$ cat src/rtl/par_gen_tx_if.sv
// Byte-in / frame-out bundle for the parity frame transmitter.
// master drives the data byte; slave is the transmitter.
interface par_gen_tx_if;
    logic [7:0] din;
    logic       din_valid;
    logic       din_ready;
    logic [8:0] frame;
    logic       frame_valid;
    logic       sout;
    logic       sout_valid;
    logic       busy;
    logic [7:0] tx_count;

    modport master (
        output din, din_valid,
        input  din_ready, frame, frame_valid, sout, sout_valid, busy, tx_count
    );

    modport slave (
        input  din, din_valid,
        output din_ready, frame, frame_valid, sout, sout_valid, busy, tx_count
    );
endinterface

$ cat src/rtl/par_gen_tx.sv
// Parity frame transmitter: latches {parity, byte} on handshake, then shifts
// the 9-bit frame out LSB first, one bit per cycle.
module par_gen_tx #(
    parameter bit PARITY_ODD = 1'b0
) (
    input  logic        clk,
    input  logic        rst,
    par_gen_tx_if.slave bus
);
    typedef enum logic [1:0] {
        IDLE  = 2'b00,
        SHIFT = 2'b01
    } state_t;

    state_t     r_state;
    logic [3:0] r_bit_idx;
    logic [8:0] r_frame;
    logic       r_frame_valid;
    logic       r_sout;
    logic       r_sout_valid;
    logic       r_busy;
    logic       r_din_ready;
    logic [7:0] r_tx_count;

    logic       w_accept;
    logic       w_parity;
    logic [3:0] w_next_idx;

    // din_ready is only ever 1 in IDLE, so it alone qualifies acceptance
    assign w_accept   = r_din_ready & bus.din_valid;
    assign w_parity   = (^bus.din) ^ PARITY_ODD;
    assign w_next_idx = r_bit_idx + 4'd1;

    always_ff @(posedge clk or negedge rst) begin
        if (!rst) begin
            r_state       <= IDLE;
            r_bit_idx     <= '0;
            r_frame       <= '0;
            r_frame_valid <= 1'b0;
            r_sout        <= 1'b0;
            r_sout_valid  <= 1'b0;
            r_busy        <= 1'b0;
            r_din_ready   <= 1'b0;
            r_tx_count    <= '0;
        end else begin
            r_frame_valid <= 1'b0;
            case (r_state)
                IDLE: begin
                    if (w_accept) begin
                        r_state       <= SHIFT;
                        r_bit_idx     <= '0;
                        r_frame       <= {w_parity, bus.din};
                        r_frame_valid <= 1'b1;
                        r_sout        <= bus.din[0];
                        r_sout_valid  <= 1'b1;
                        r_busy        <= 1'b1;
                        r_din_ready   <= 1'b0;
                    end else begin
                        r_din_ready   <= 1'b1;
                    end
                end
                SHIFT: begin
                    if (r_bit_idx == 4'd8) begin
                        r_state      <= IDLE;
                        r_bit_idx    <= '0;
                        r_sout       <= 1'b0;
                        r_sout_valid <= 1'b0;
                        r_busy       <= 1'b0;
                        r_din_ready  <= 1'b1;
                        r_tx_count   <= r_tx_count + 8'd1;
                    end else begin
                        r_bit_idx    <= w_next_idx;
                        r_sout       <= r_frame[w_next_idx];
                    end
                end
                default: begin
                    r_state      <= IDLE;
                    r_bit_idx    <= '0;
                    r_sout       <= 1'b0;
                    r_sout_valid <= 1'b0;
                    r_busy       <= 1'b0;
                    r_din_ready  <= 1'b0;
                end
            endcase
        end
    end

    assign bus.din_ready   = r_din_ready;
    assign bus.frame       = r_frame;
    assign bus.frame_valid = r_frame_valid;
    assign bus.sout        = r_sout;
    assign bus.sout_valid  = r_sout_valid;
    assign bus.busy        = r_busy;
    assign bus.tx_count    = r_tx_count;
endmodule

$ cat src/flat_wrapper.sv
// flat-port wrapper written by rule: the top's interface ports become plain ports
module par_gen_tx_flat 
#(
    parameter bit PARITY_ODD = 1'b0
)
  (clk, rst, bus_din, bus_din_valid, bus_din_ready, bus_frame, bus_frame_valid, bus_sout, bus_sout_valid, bus_busy, bus_tx_count);
  par_gen_tx_if bus_i ();
  input  logic clk;
  input  logic rst;
  input wire logic [$bits(bus_i.din)-1:0] bus_din;
  input wire logic [$bits(bus_i.din_valid)-1:0] bus_din_valid;
  output wire logic [$bits(bus_i.din_ready)-1:0] bus_din_ready;
  output wire logic [$bits(bus_i.frame)-1:0] bus_frame;
  output wire logic [$bits(bus_i.frame_valid)-1:0] bus_frame_valid;
  output wire logic [$bits(bus_i.sout)-1:0] bus_sout;
  output wire logic [$bits(bus_i.sout_valid)-1:0] bus_sout_valid;
  output wire logic [$bits(bus_i.busy)-1:0] bus_busy;
  output wire logic [$bits(bus_i.tx_count)-1:0] bus_tx_count;
  assign bus_i.din = bus_din;
  assign bus_i.din_valid = bus_din_valid;
  assign bus_din_ready = bus_i.din_ready;
  assign bus_frame = bus_i.frame;
  assign bus_frame_valid = bus_i.frame_valid;
  assign bus_sout = bus_i.sout;
  assign bus_sout_valid = bus_i.sout_valid;
  assign bus_busy = bus_i.busy;
  assign bus_tx_count = bus_i.tx_count;
  par_gen_tx #(.PARITY_ODD(PARITY_ODD)) u_core (.clk(clk), .rst(rst), .bus(bus_i));
endmodule
$ cat config.mk
export PLATFORM = asap7
export DESIGN_NAME = par_gen_tx_flat
export DESIGN_NICKNAME = d
export VERILOG_FILES = /design/src/rtl/par_gen_tx_if.sv /design/src/rtl/par_gen_tx.sv /design/src/flat_wrapper.sv
export SDC_FILE = /design/constraint.sdc
export NUM_CORES = 1
export LEC_CHECK = 0
export BUFFER_PORTS_ARGS = -buffer_cell BUFx4_ASAP7_75t_R
export CAP_MARGIN = 10
export CORE_MARGIN = 1.5
export CORE_UTILIZATION = 33
export CORNER = TC
export CTS_CLUSTER_DIAMETER = 25
export CTS_CLUSTER_SIZE = 14
export DETAILED_ROUTE_END_ITERATION = 8
export GPL_TIMING_DRIVEN = 0
export SKIP_LAST_GASP = 1
export SLEW_MARGIN = 0
export SYNTH_ARGS = -nofsm -noshare
export SYNTH_HDL_FRONTEND = slang
export SYNTH_SLANG_ARGS = --single-unit
$ cat constraint.sdc
# times in ps, capacitances in fF
create_clock -name clk -period 480 [get_ports clk]
set_input_delay 96 -clock clk [delete_from_list [all_inputs] [get_ports clk]]
set_output_delay 96 -clock clk [all_outputs]
set_load 1 [all_outputs]
==> results of run 1 <==
[critical path, stage by stage, from the launching register on]
cell         delay (ps)
DFFASRHQNx1          63
BUFx3                27
INVx1                32
BUFx2                29
BUFx4                23
[stage by stage]
stage | setup slack [ps] | hold WS, ps | util [%]
2_1_floorplan | 208 | 57.1 | -
6_report | 159 | 46.9 | 44.6
3_3_place_gp | 184 | 58.7 | 43.8
5_1_grt | 150 | 44.5 | 44.6
4_1_cts | 157 | 45.6 | 44.6
3_5_place_dp | 184 | 59.2 | 43.8
[worst min path at each step]
stage                                             startpoint                                 end  slack, ps  cells after the start
after global placement    u_core.bus.tx_count[7]$_DFFE_PN0P_  u_core.bus.tx_count[7]$_DFFE_PN0P_         59                      1
after CTS                                                rst  u_core.bus.tx_count[3]$_DFFE_PN0P_         46                      1
after floorplan           u_core.bus.tx_count[7]$_DFFE_PN0P_  u_core.bus.tx_count[7]$_DFFE_PN0P_         57                      1
final                                                    rst  u_core.bus.tx_count[3]$_DFFE_PN0P_         47                      1
after detailed placement  u_core.bus.tx_count[7]$_DFFE_PN0P_  u_core.bus.tx_count[7]$_DFFE_PN0P_         59                      1
after global routing                                     rst  u_core.bus.tx_count[5]$_DFFE_PN0P_         45                      1
[per-layer routing]
layer  global-route usage (%)  share of wire, %
M3                       7.11                44
M5                       1.37               3.2
M6                          0                 0
M7                          0                 0
M4                       2.44                13
M2                       8.34                39
[sequential cells by signal, summed over array words and instances (netlist names)]
signal and count:
u_core.r_bit_idx 4, u_core.bus.din_ready 1, u_core.bus.frame_valid 1, u_core.bus.tx_count 8, u_core.bus.sout 1, u_core.bus.frame 9
u_core.bus.sout_valid 1
[power by group]
group | switching (mW) | leakage (nW) | internal, mW
combinational | 0.0694 | 14.1 | 0.0947
clock | 0.0190 | 0.512 | 0.0152
sequential | 0.0159 | 4.16 | 0.0890
[cell type report]
cell class / instances / area share (%)
plain buffers: 5 / 1.52
clock buffers: 4 / 1.64
inverters: 27 / 4.57
multi-input cells: 79 / 32.4
flip-flops and latches: 25 / 36.7
well taps: 56 / 6.32
tie cells: 25 / 4.23
repair buffers: 32 / 12.6
[placed cells by master (no fill, tap or decap)]
cell type	synthesis	layout
BUFx4	0	32
INVx1	27	27
DFFASRHQNx1	25	25
TIEHIx1	1	25
AO21x1	14	14
XNOR2x2	13	13
AND2x2	11	11
NOR2x1	8	8
NAND2x1	7	7
BUFx2	3	6
OR3x1	5	5
OR2x2	3	3
AO32x1	3	3
OR4x1	3	3
BUFx3	2	2
OA21x2	2	2
AND3x1	2	2
AND4x1	2	2
XOR2x2	1	1
AO22x1	1	1
XNOR2x1	1	1
OAI21x1	1	1
OA211x2	1	1
OA22x2	1	1
BUFx10	0	1
[cells by family (layout without fill, tap and decap cells)]
| group | after synthesis | in the layout |
|---|---|---|
| flip-flops | 25 | 25 |
| other | 1 | 25 |
| AO/OA/AOI/OAI | 23 | 23 |
| buffers and inverters | 32 | 68 |
| XOR/XNOR | 15 | 15 |
| AND/OR/NAND/NOR | 41 | 41 |
==> impl_metrics.py, run 1 <==
metrics = {
    "critical_path": {
        "cp_data_required_time_ps": 384,
        "r2r_start": "u_core.bus.sout_valid$_DFFE_PN0P_",
        "cp.arrival_ps": 225,
        "crit_type": "reg -> out",
        "r2r_slack_ps": 197,
        "r2r-end": "u_core.bus.tx_count[7]$_DFFE_PN0P_",
        "crit_start": "u_core.bus.sout_valid$_DFFE_PN0P_",
        "critPathLaunchType": "flip-flop",
        "end_kind": "primary output",
        "reg2reg_depth": 6,
        "critPathMaxFanout": 9,
        "endpoint": "bus_sout_valid",
    },
    "detailed_routing": {
        "num_vias": 1312,
        "drtIter0Drc": 14,
        "wl_m3_um": 152,
        "wl_m2_um": 133,
        "vias_per_cell": 5.19,
        "drt-pass1-iter-count": 2,
        "drc": 0,
        "wirelength_um": 342,
        "avgRoutedWirePerCell_um": 1.35,
        "wl_m4_um": 45,
        "ant_nets": 0,
    },
    "global_route": {
        "grt_pass1_wl_um": 562,
        "grtUsageTotal_pct": 3.91,
        "grt_start_max_net_pins": 26,
        "grt_pass1_vias": 1295,
        "grt.overflow.total": 0,
    },
    "power": {
        "powerDensity_nw_per_um2": 11700,
        "power_mw": 0.303,
        "ir_drop_mv": 2.23,
        "p_leak_nw": 18.8,
    },
    "die": {
        "die_y_um": 10.7,
        "die_area_um2": 114,
        "ios": 33,
        "start_util_pct": 33.6,
        "core_um2": 58.0,
        "die_x_um": 10.7,
        "rows": 28,
    },
    "layout": {
        "layout-drive-gt1-share_pct": 37.1,
        "diodes": 0,
        "design_area_um2": 25.8,
        "seq_area_um2": 9.48,
        "multiInputGateArea_um2": 8.37,
        "num-fill-cells": 316,
        "layout.nets": 209,
        "syn2layout_area_growth_pct": 32.7,
        "instances_no_fill": 253,
    },
    "min_path": {
        "hp-class": "in -> async",
    },
    "timing": {
        "maxSlewHeadroom_pct": 79.0,
        "drv_slew": 0,
        "min_period_ps": 321,
        "period_share_pct": 67.0,
        "setup_viol": 0,
        "hold_viol": 0,
        "rsz0062_at_grt": "false",
        "tightest_slew_ps": 67.3,
        "skew_ps": 4.87,
        "setup_tns_ps": 0,
        "fmaxAchievable_mhz": 3110,
    },
    "clocking": {
        "root_buffer": "BUFx2",
        "clock_sinks": 25,
        "cts_tree": "done",
        "hold_buffers": 0,
        "cts_buffers": 3,
        "cts_setup_buffers": 0,
        "worstSkewPairLatency_ps": 51,
        "path_clk_slew_ps": 44,
        "cts_resized": 0,
        "cts-htree-levels": 1,
        "cts_buffer_depth": 2,
    },
    "synthesis": {
        "synth_xor_area_share_pct": 12.4,
        "synth_compound_area_share_pct": 11.8,
        "yosys.area.top_type": "DFFASRHQNx1",
        "netlist_instances": 137,
        "synth_common_cells": "INVx1 (27), DFFASRHQNx1 (25), AO21x1 (14), XNOR2x2 (13), AND2x2 (11)",
        "synth_ff_type": "DFFASRHQNx1",
        "yosys.area_share.simple_pct": 18.8,
        "synth_area_leaders": "DFFASRHQNx1 (49%), XNOR2x2 (11%), AO21x1 (6.3%)",
        "synth_most_common_cell": "INVx1",
        "avgSynthCellArea_um2": 0.142,
        "seq_area_frac_synth_pct": 48.7,
        "yosysWarnings": 1,
        "synth-seq-cells": 25,
        "synthAdderAreaFrac_pct": 0,
        "synth_top_area_share_pct": 48.7,
        "synth_comb_area_leader": "simple AND/OR/NAND/NOR gates",
        "ys_async_sr_fraction_pct": 100,
        "syn-cell-area_um2": 19.5,
        "yosysUniqueCellTypes": 23,
    },
    "placement": {
        "dpl_cell_area_um2": 25.4,
        "dp_cells": 249,
        "io_buffers": 32,
        "gp_congestion": 0.482,
        "detailed_place_hpwl_um": 271,
    },
    "outcome": {
        "status": "completed",
    },
    "job": {
        "cap_viol_max_count": 0,
    },
}
Power figures use the tool's default switching activity.
==> inputs of run 2 (changes only) <==
Clock period 480 ps to 280 ps, I/O delays scaled along.
==> run 2 against run 1 <==
Net effect: core utilization grew 0.48 points; largest cell class unchanged; sequential share of layout area shrank 0.39 points; final cell count grew 1.2%; via count shrank 0.15%; clock power grew 73%; global-route usage is essentially flat; sequential cell count is the same; sequential power grew 71%; cell area grew 1.1%; highest routed layer unchanged.
==> impl_metrics.py, run 2 (synthesized netlist as in run 1, its figures left out) <==
metrics = {
    "clocking": {
        "root_buffer": "BUFx2",
        "cts-htree-levels": 1,
        "cts_tree": "done",
        "cts_buffers": 3,
        "worstSkewPairLatency_ps": 51,
        "cts_buffer_depth": 2,
        "hold_buffers": 0,
        "clock_sinks": 25,
        "path_clk_slew_ps": 44,
    },
    "placement": {
        "gp_congestion": 0.482,
        "dpl_cell_area_um2": 25.4,
        "place_ws_ps": -0.195,
        "detailed_place_hpwl_um": 271,
        "io_buffers": 32,
    },
    "detailed_routing": {
        "ant_nets": 0,
        "wirelength_um": 349,
        "avgRoutedWirePerCell_um": 1.36,
        "num_vias": 1310,
        "drt-pass1-iter-count": 2,
        "drc": 0,
        "vias_per_cell": 5.12,
        "drtIter0Drc": 20,
    },
    "die": {
        "die_x_um": 10.7,
        "core_um2": 58.0,
        "start_util_pct": 33.6,
        "rows": 28,
        "die_area_um2": 114,
        "die_y_um": 10.7,
        "ios": 33,
    },
    "global_route": {
        "m2_usage_pct": 8.34,
        "grt_pass1_wl_um": 566,
        "grtUsageTotal_pct": 3.93,
        "globalRoutem3Util_pct": 7.22,
        "grt.overflow.total": 0,
        "grt_start_max_net_pins": 26,
        "grt_use_m4_pct": 2.44,
        "grt_pass1_vias": 1305,
        "top_usage_layer": "M2",
    },
    "critical_path": {
        "cp.arrival_ps": 304,
        "critPathLaunchType": "flip-flop",
        "crit_type": "reg -> reg",
        "critPathMaxFanout": 6,
        "crit_path_top_delay_cell": "DFFASRHQNx1",
        "slowest_delay_ps": 64,
        "crit_chain": "BUFx3 > OR4x1 > OR4x1 > OR4x1 > NOR2x1 > XNOR2x1",
        "crit_top_cell": "OR4x1",
        "end_kind": "flip-flop",
        "cp_data_required_time_ps": 312,
    },
    "layout": {
        "layout-drive-gt1-share_pct": 38.5,
        "final_cell_mix": "BUFx4 (32), INVx1 (26), DFFASRHQNx1 (25), TIEHIx1 (25), AO21x1 (14)",
        "layout.nets": 212,
        "design_area_um2": 26.1,
        "final_common_cell": "BUFx4",
        "num-fill-cells": 316,
        "largest_register_ff_count": 9,
        "diodes": 0,
        "syn2layout_area_growth_pct": 34.2,
    },
    "timing": {
        "tightest_slew_ps": 67.3,
        "maxSlewHeadroom_pct": 79.0,
        "skew_ps": 4.55,
        "setup_tns_ps": 0,
        "drv_slew": 0,
        "rsz0062_at_grt": "false",
        "hold_viol": 0,
        "min_period_ps": 271,
        "fmaxAchievable_mhz": 3680,
        "period_share_pct": 96.9,
        "setup_viol": 0,
        "setup_ws_ps": 8.54,
    },
    "power": {
        "powerDensity_nw_per_um2": 20200,
        "ir_drop_mv": 3.85,
        "p_leak_nw": 19.4,
    },
    "outcome": {
        "status": "completed",
    },
    "job": {
        "cap_viol_max_count": 0,
    },
    "min_path": {
        "hp-class": "in -> async",
    },
}
## run 2: cell types whose count changed in the layout (fill, tap and decap cells not counted), sizes merged
cell / previous run / this run
BUF: 41 / 44
## run 2: final timing paths
path	from	to	slack (ps)	depth (start not counted)
max in group asynchronous	rst	u_core.bus.sout$_DFFE_PN0P_	252	1
min reg2reg	u_core.bus.tx_count[7]$_DFFE_PN0P_	u_core.bus.tx_count[7]$_DFFE_PN0P_	56	1
min	rst	u_core.bus.tx_count[7]$_DFFE_PN0P_	6	1
min in group clk	bus_din[1]	u_core.bus.frame[1]$_DFFE_PN0P_	27	2
max	u_core.bus.sout_valid$_DFFE_PN0P_	u_core.bus.tx_count[7]$_DFFE_PN0P_	9	6
max reg2reg	u_core.bus.sout_valid$_DFFE_PN0P_	u_core.bus.tx_count[7]$_DFFE_PN0P_	9	6
## run 2: cell type report
type / instances / area (µm²) / share of cell area (%)
Sequential cell: 25 / 9.48 / 36.3
Multi-Input combinational cell: 79 / 8.37 / 32.0
Timing Repair Buffer: 35 / 3.53 / 13.5
Tap cell: 56 / 1.63 / 6.25
Inverter: 27 / 1.20 / 4.58
Tie cell: 25 / 1.09 / 4.19
Clock buffer: 4 / 0.423 / 1.62
Buffer: 5 / 0.394 / 1.51
## run 2: power by group
part,internal (mW),switching [mW],total [mW]
Clock,0.0261,0.0332,0.0593
Sequential,0.152,0.0272,0.180
Combinational,0.168,0.121,0.289
Total,0.346,0.182,0.528
## run 2: per-stage QoR
stage | utilization (%) | hold WS (ps) | cells | power (mW)
after floorplan | - | 34.8 | 161 | 0.383
after global placement | 43.8 | 58.7 | 249 | 0.467
after detailed placement | 43.8 | 59.2 | 249 | 0.469
after CTS | 44.7 | 5.58 | 254 | 0.526
after global routing | 45.0 | 4.52 | 256 | 0.550
final | 45.0 | 6.21 | 256 | 0.528
## run 2: layer usage
metal / wire, µm / part of all wire, % / vias to the layer above
M1: - / - / 526
M2: 136 / 39 / 697
M3: 156 / 45 / 71
M4: 45 / 13 / 16
M5: 11 / 3.2 / 0
M6: 0 / 0 / 0
M7: 0 / 0 / -
## run 2: timing repair
action,CTS,global route
gates cloned,0,0
pin swaps,1,1
setup endpoints to repair,2,1
resized for setup,1,0
setup buffers,1,2
## run 2: critical path, delay by kind of cell, from the launching register on
kind,cells,cell delay (ps)
flip-flops,1,64
AND/OR/NAND/NOR,4,139
XOR/XNOR,1,23
buffers and inverters,1,27
==> inputs of run 3 (changes only) <==
Clock period 280 ps to 240 ps, I/O delays scaled along.
==> run 3 against run 2 <==
Net effect: the run now ends with setup timing unresolved; via count increased by 2.7%; sequential cell count unchanged; clock power decreased by 10%; total power increased by 18%; clock skew increased by 1.0 ps; worst setup slack got worse by 29 ps; core utilization increased by 1.1 points; critical path depth decreased by 1; non-clock buffer count increased by 5; wire length increased by 5.2%; combinational power increased by 24%; first-iteration DRC count increased by 65%.
==> impl_metrics.py, run 3 (synthesized netlist as in run 1, its figures left out) <==
metrics = {
    "outcome": {
        "status": "finished with violations",
        "violations": "setup timing",
    },
    "detailed_routing": {
        "drtIter0Drc": 33,
        "avgRoutedWirePerCell_um": 1.41,
        "wirelength_um": 367,
        "drc": 0,
        "drt-pass1-iter-count": 2,
        "ant_nets": 0,
        "vias_per_cell": 5.16,
        "num_vias": 1346,
    },
    "timing": {
        "setup_ws_ps": -20.6,
        "drv_slew": 0,
        "maxSlewHeadroom_pct": 80.1,
        "min_period_ps": 261,
        "skew_ps": 5.56,
        "setup_viol": 4,
        "rsz0062_at_grt": "true",
        "fmaxAchievable_mhz": 3840,
        "hold_viol": 0,
        "tightest_slew_ps": 63.8,
        "period_share_pct": 109,
    },
    "placement": {
        "place_ws_ps": -40.5,
        "detailed_place_hpwl_um": 278,
        "gp_congestion": 0.491,
        "io_buffers": 32,
    },
    "global_route": {
        "grt.overflow.total": 0,
        "grt_start_max_net_pins": 26,
        "grtUsageTotal_pct": 4.25,
        "grt_pass1_vias": 1361,
        "grt_pass1_wl_um": 614,
    },
    "critical_path": {
        "critPathMaxFanout": 3,
        "crit_start": "u_core.bus.tx_count[1]$_DFFE_PN0P_",
        "r2r_start": "u_core.bus.tx_count[1]$_DFFE_PN0P_",
        "cp.arrival_ps": 291,
        "end_kind": "flip-flop",
        "critPathLaunchType": "flip-flop",
        "cp_data_required_time_ps": 271,
        "crit_type": "reg -> reg",
    },
    "die": {
        "die_x_um": 10.7,
        "die_area_um2": 114,
        "rows": 28,
        "core_um2": 58.0,
        "ios": 33,
        "die_y_um": 10.7,
        "start_util_pct": 33.6,
    },
    "power": {
        "p_leak_nw": 20.6,
        "ir_drop_mv": 4.27,
        "powerDensity_nw_per_um2": 23300,
        "power_mw": 0.624,
    },
    "layout": {
        "utilization_pct": 46.1,
        "largest_register_ff_count": 9,
        "layout.nets": 217,
        "syn2layout_area_growth_pct": 37.4,
        "num-fill-cells": 330,
        "multiInputGateArea_um2": 8.44,
        "layout-drive-gt1-share_pct": 41.5,
        "final_cell_mix": "BUFx4 (32), INVx1 (25), DFFASRHQNx1 (25), TIEHIx1 (25), AO21x1 (14)",
        "seq_area_um2": 9.48,
        "diodes": 0,
        "final_common_cell": "BUFx4",
    },
    "clocking": {
        "cts_buffers": 3,
        "cts_buffer_depth": 2,
        "clock_sinks": 25,
        "path_clk_slew_ps": 43,
        "cts_tree": "done",
        "root_buffer": "BUFx2",
        "worstSkewPairLatency_ps": 50,
        "cts-htree-levels": 1,
    },
    "job": {
        "cap_viol_max_count": 0,
    },
    "min_path": {
        "hp-class": "in -> async",
    },
}
-- run 3: per-layer routing --
metal / up-vias / wire length, µm / track usage (%)
M1: 535 / - / -
M2: 732 / 142 / 8.65
M3: 62 / 177 / 8.56
M4: 17 / 35 / 2.19
M5: 0 / 11 / 1.34
M6: 0 / 0 / 0
M7: - / 0 / 0
-- run 3: area by class of cell --
cell class	instances	area share (%)
clock buffers	4	1.09
repair buffers	42	15.6
inverters	27	4.63
plain buffers	3	1.42
well taps	56	6.11
flip-flops and latches	25	35.4
multi-input cells	79	31.6
tie cells	25	4.09
-- run 3: power breakdown --
group | leakage [nW] | switching, mW | internal (mW) | total, mW
Sequential | 4.16 | 0.0332 | 0.178 | 0.211
Combinational | 16.2 | 0.148 | 0.212 | 0.359
Clock | 0.273 | 0.0363 | 0.0171 | 0.0533
-- run 3: path summary, 6_finish.rpt --
kind | endpoint | slack [ps] | depth (start not counted)
hold / removal | u_core.bus.tx_count[3]$_DFFE_PN0P_ | 15 | 2
hold reg to reg | u_core.bus.tx_count[7]$_DFFE_PN0P_ | 56 | 1
max in group asynchronous | u_core.bus.frame[6]$_DFFE_PN0P_ | 202 | 2
min in group clk | u_core.bus.frame[1]$_DFFE_PN0P_ | 21 | 2
setup / recovery | u_core.bus.tx_count[7]$_DFFE_PN0P_ | -21 | 5
setup reg to reg | u_core.bus.tx_count[7]$_DFFE_PN0P_ | -21 | 5
-- run 3: worst max-delay path: stages, from the launching register on --
cell	delay, ps
DFFASRHQNx1	73
OR4x1	40
OR4x1	40
OR4x1	46
NOR2x1	17
XNOR2x1	23
-- run 3: what timing repair did --
action	CTS	global route
gates resized for setup	8	3
hold endpoints to repair	3	0
hold buffers	1	0
setup endpoints to repair	15	9
pin swaps	4	4
setup buffers	7	2
-- run 3: metrics by stage --
step,TNS (ps),hold slack (ps),cell area (µm²),cells
6_report,-44.4,15.2,26.7,261
5_1_grt,-68.7,14.6,26.7,261
4_1_cts,-96.6,14.3,26.6,261
3_5_place_dp,-150,59.2,25.4,249
3_3_place_gp,-134,58.7,25.4,249
2_1_floorplan,-46.1,26.8,20.5,161
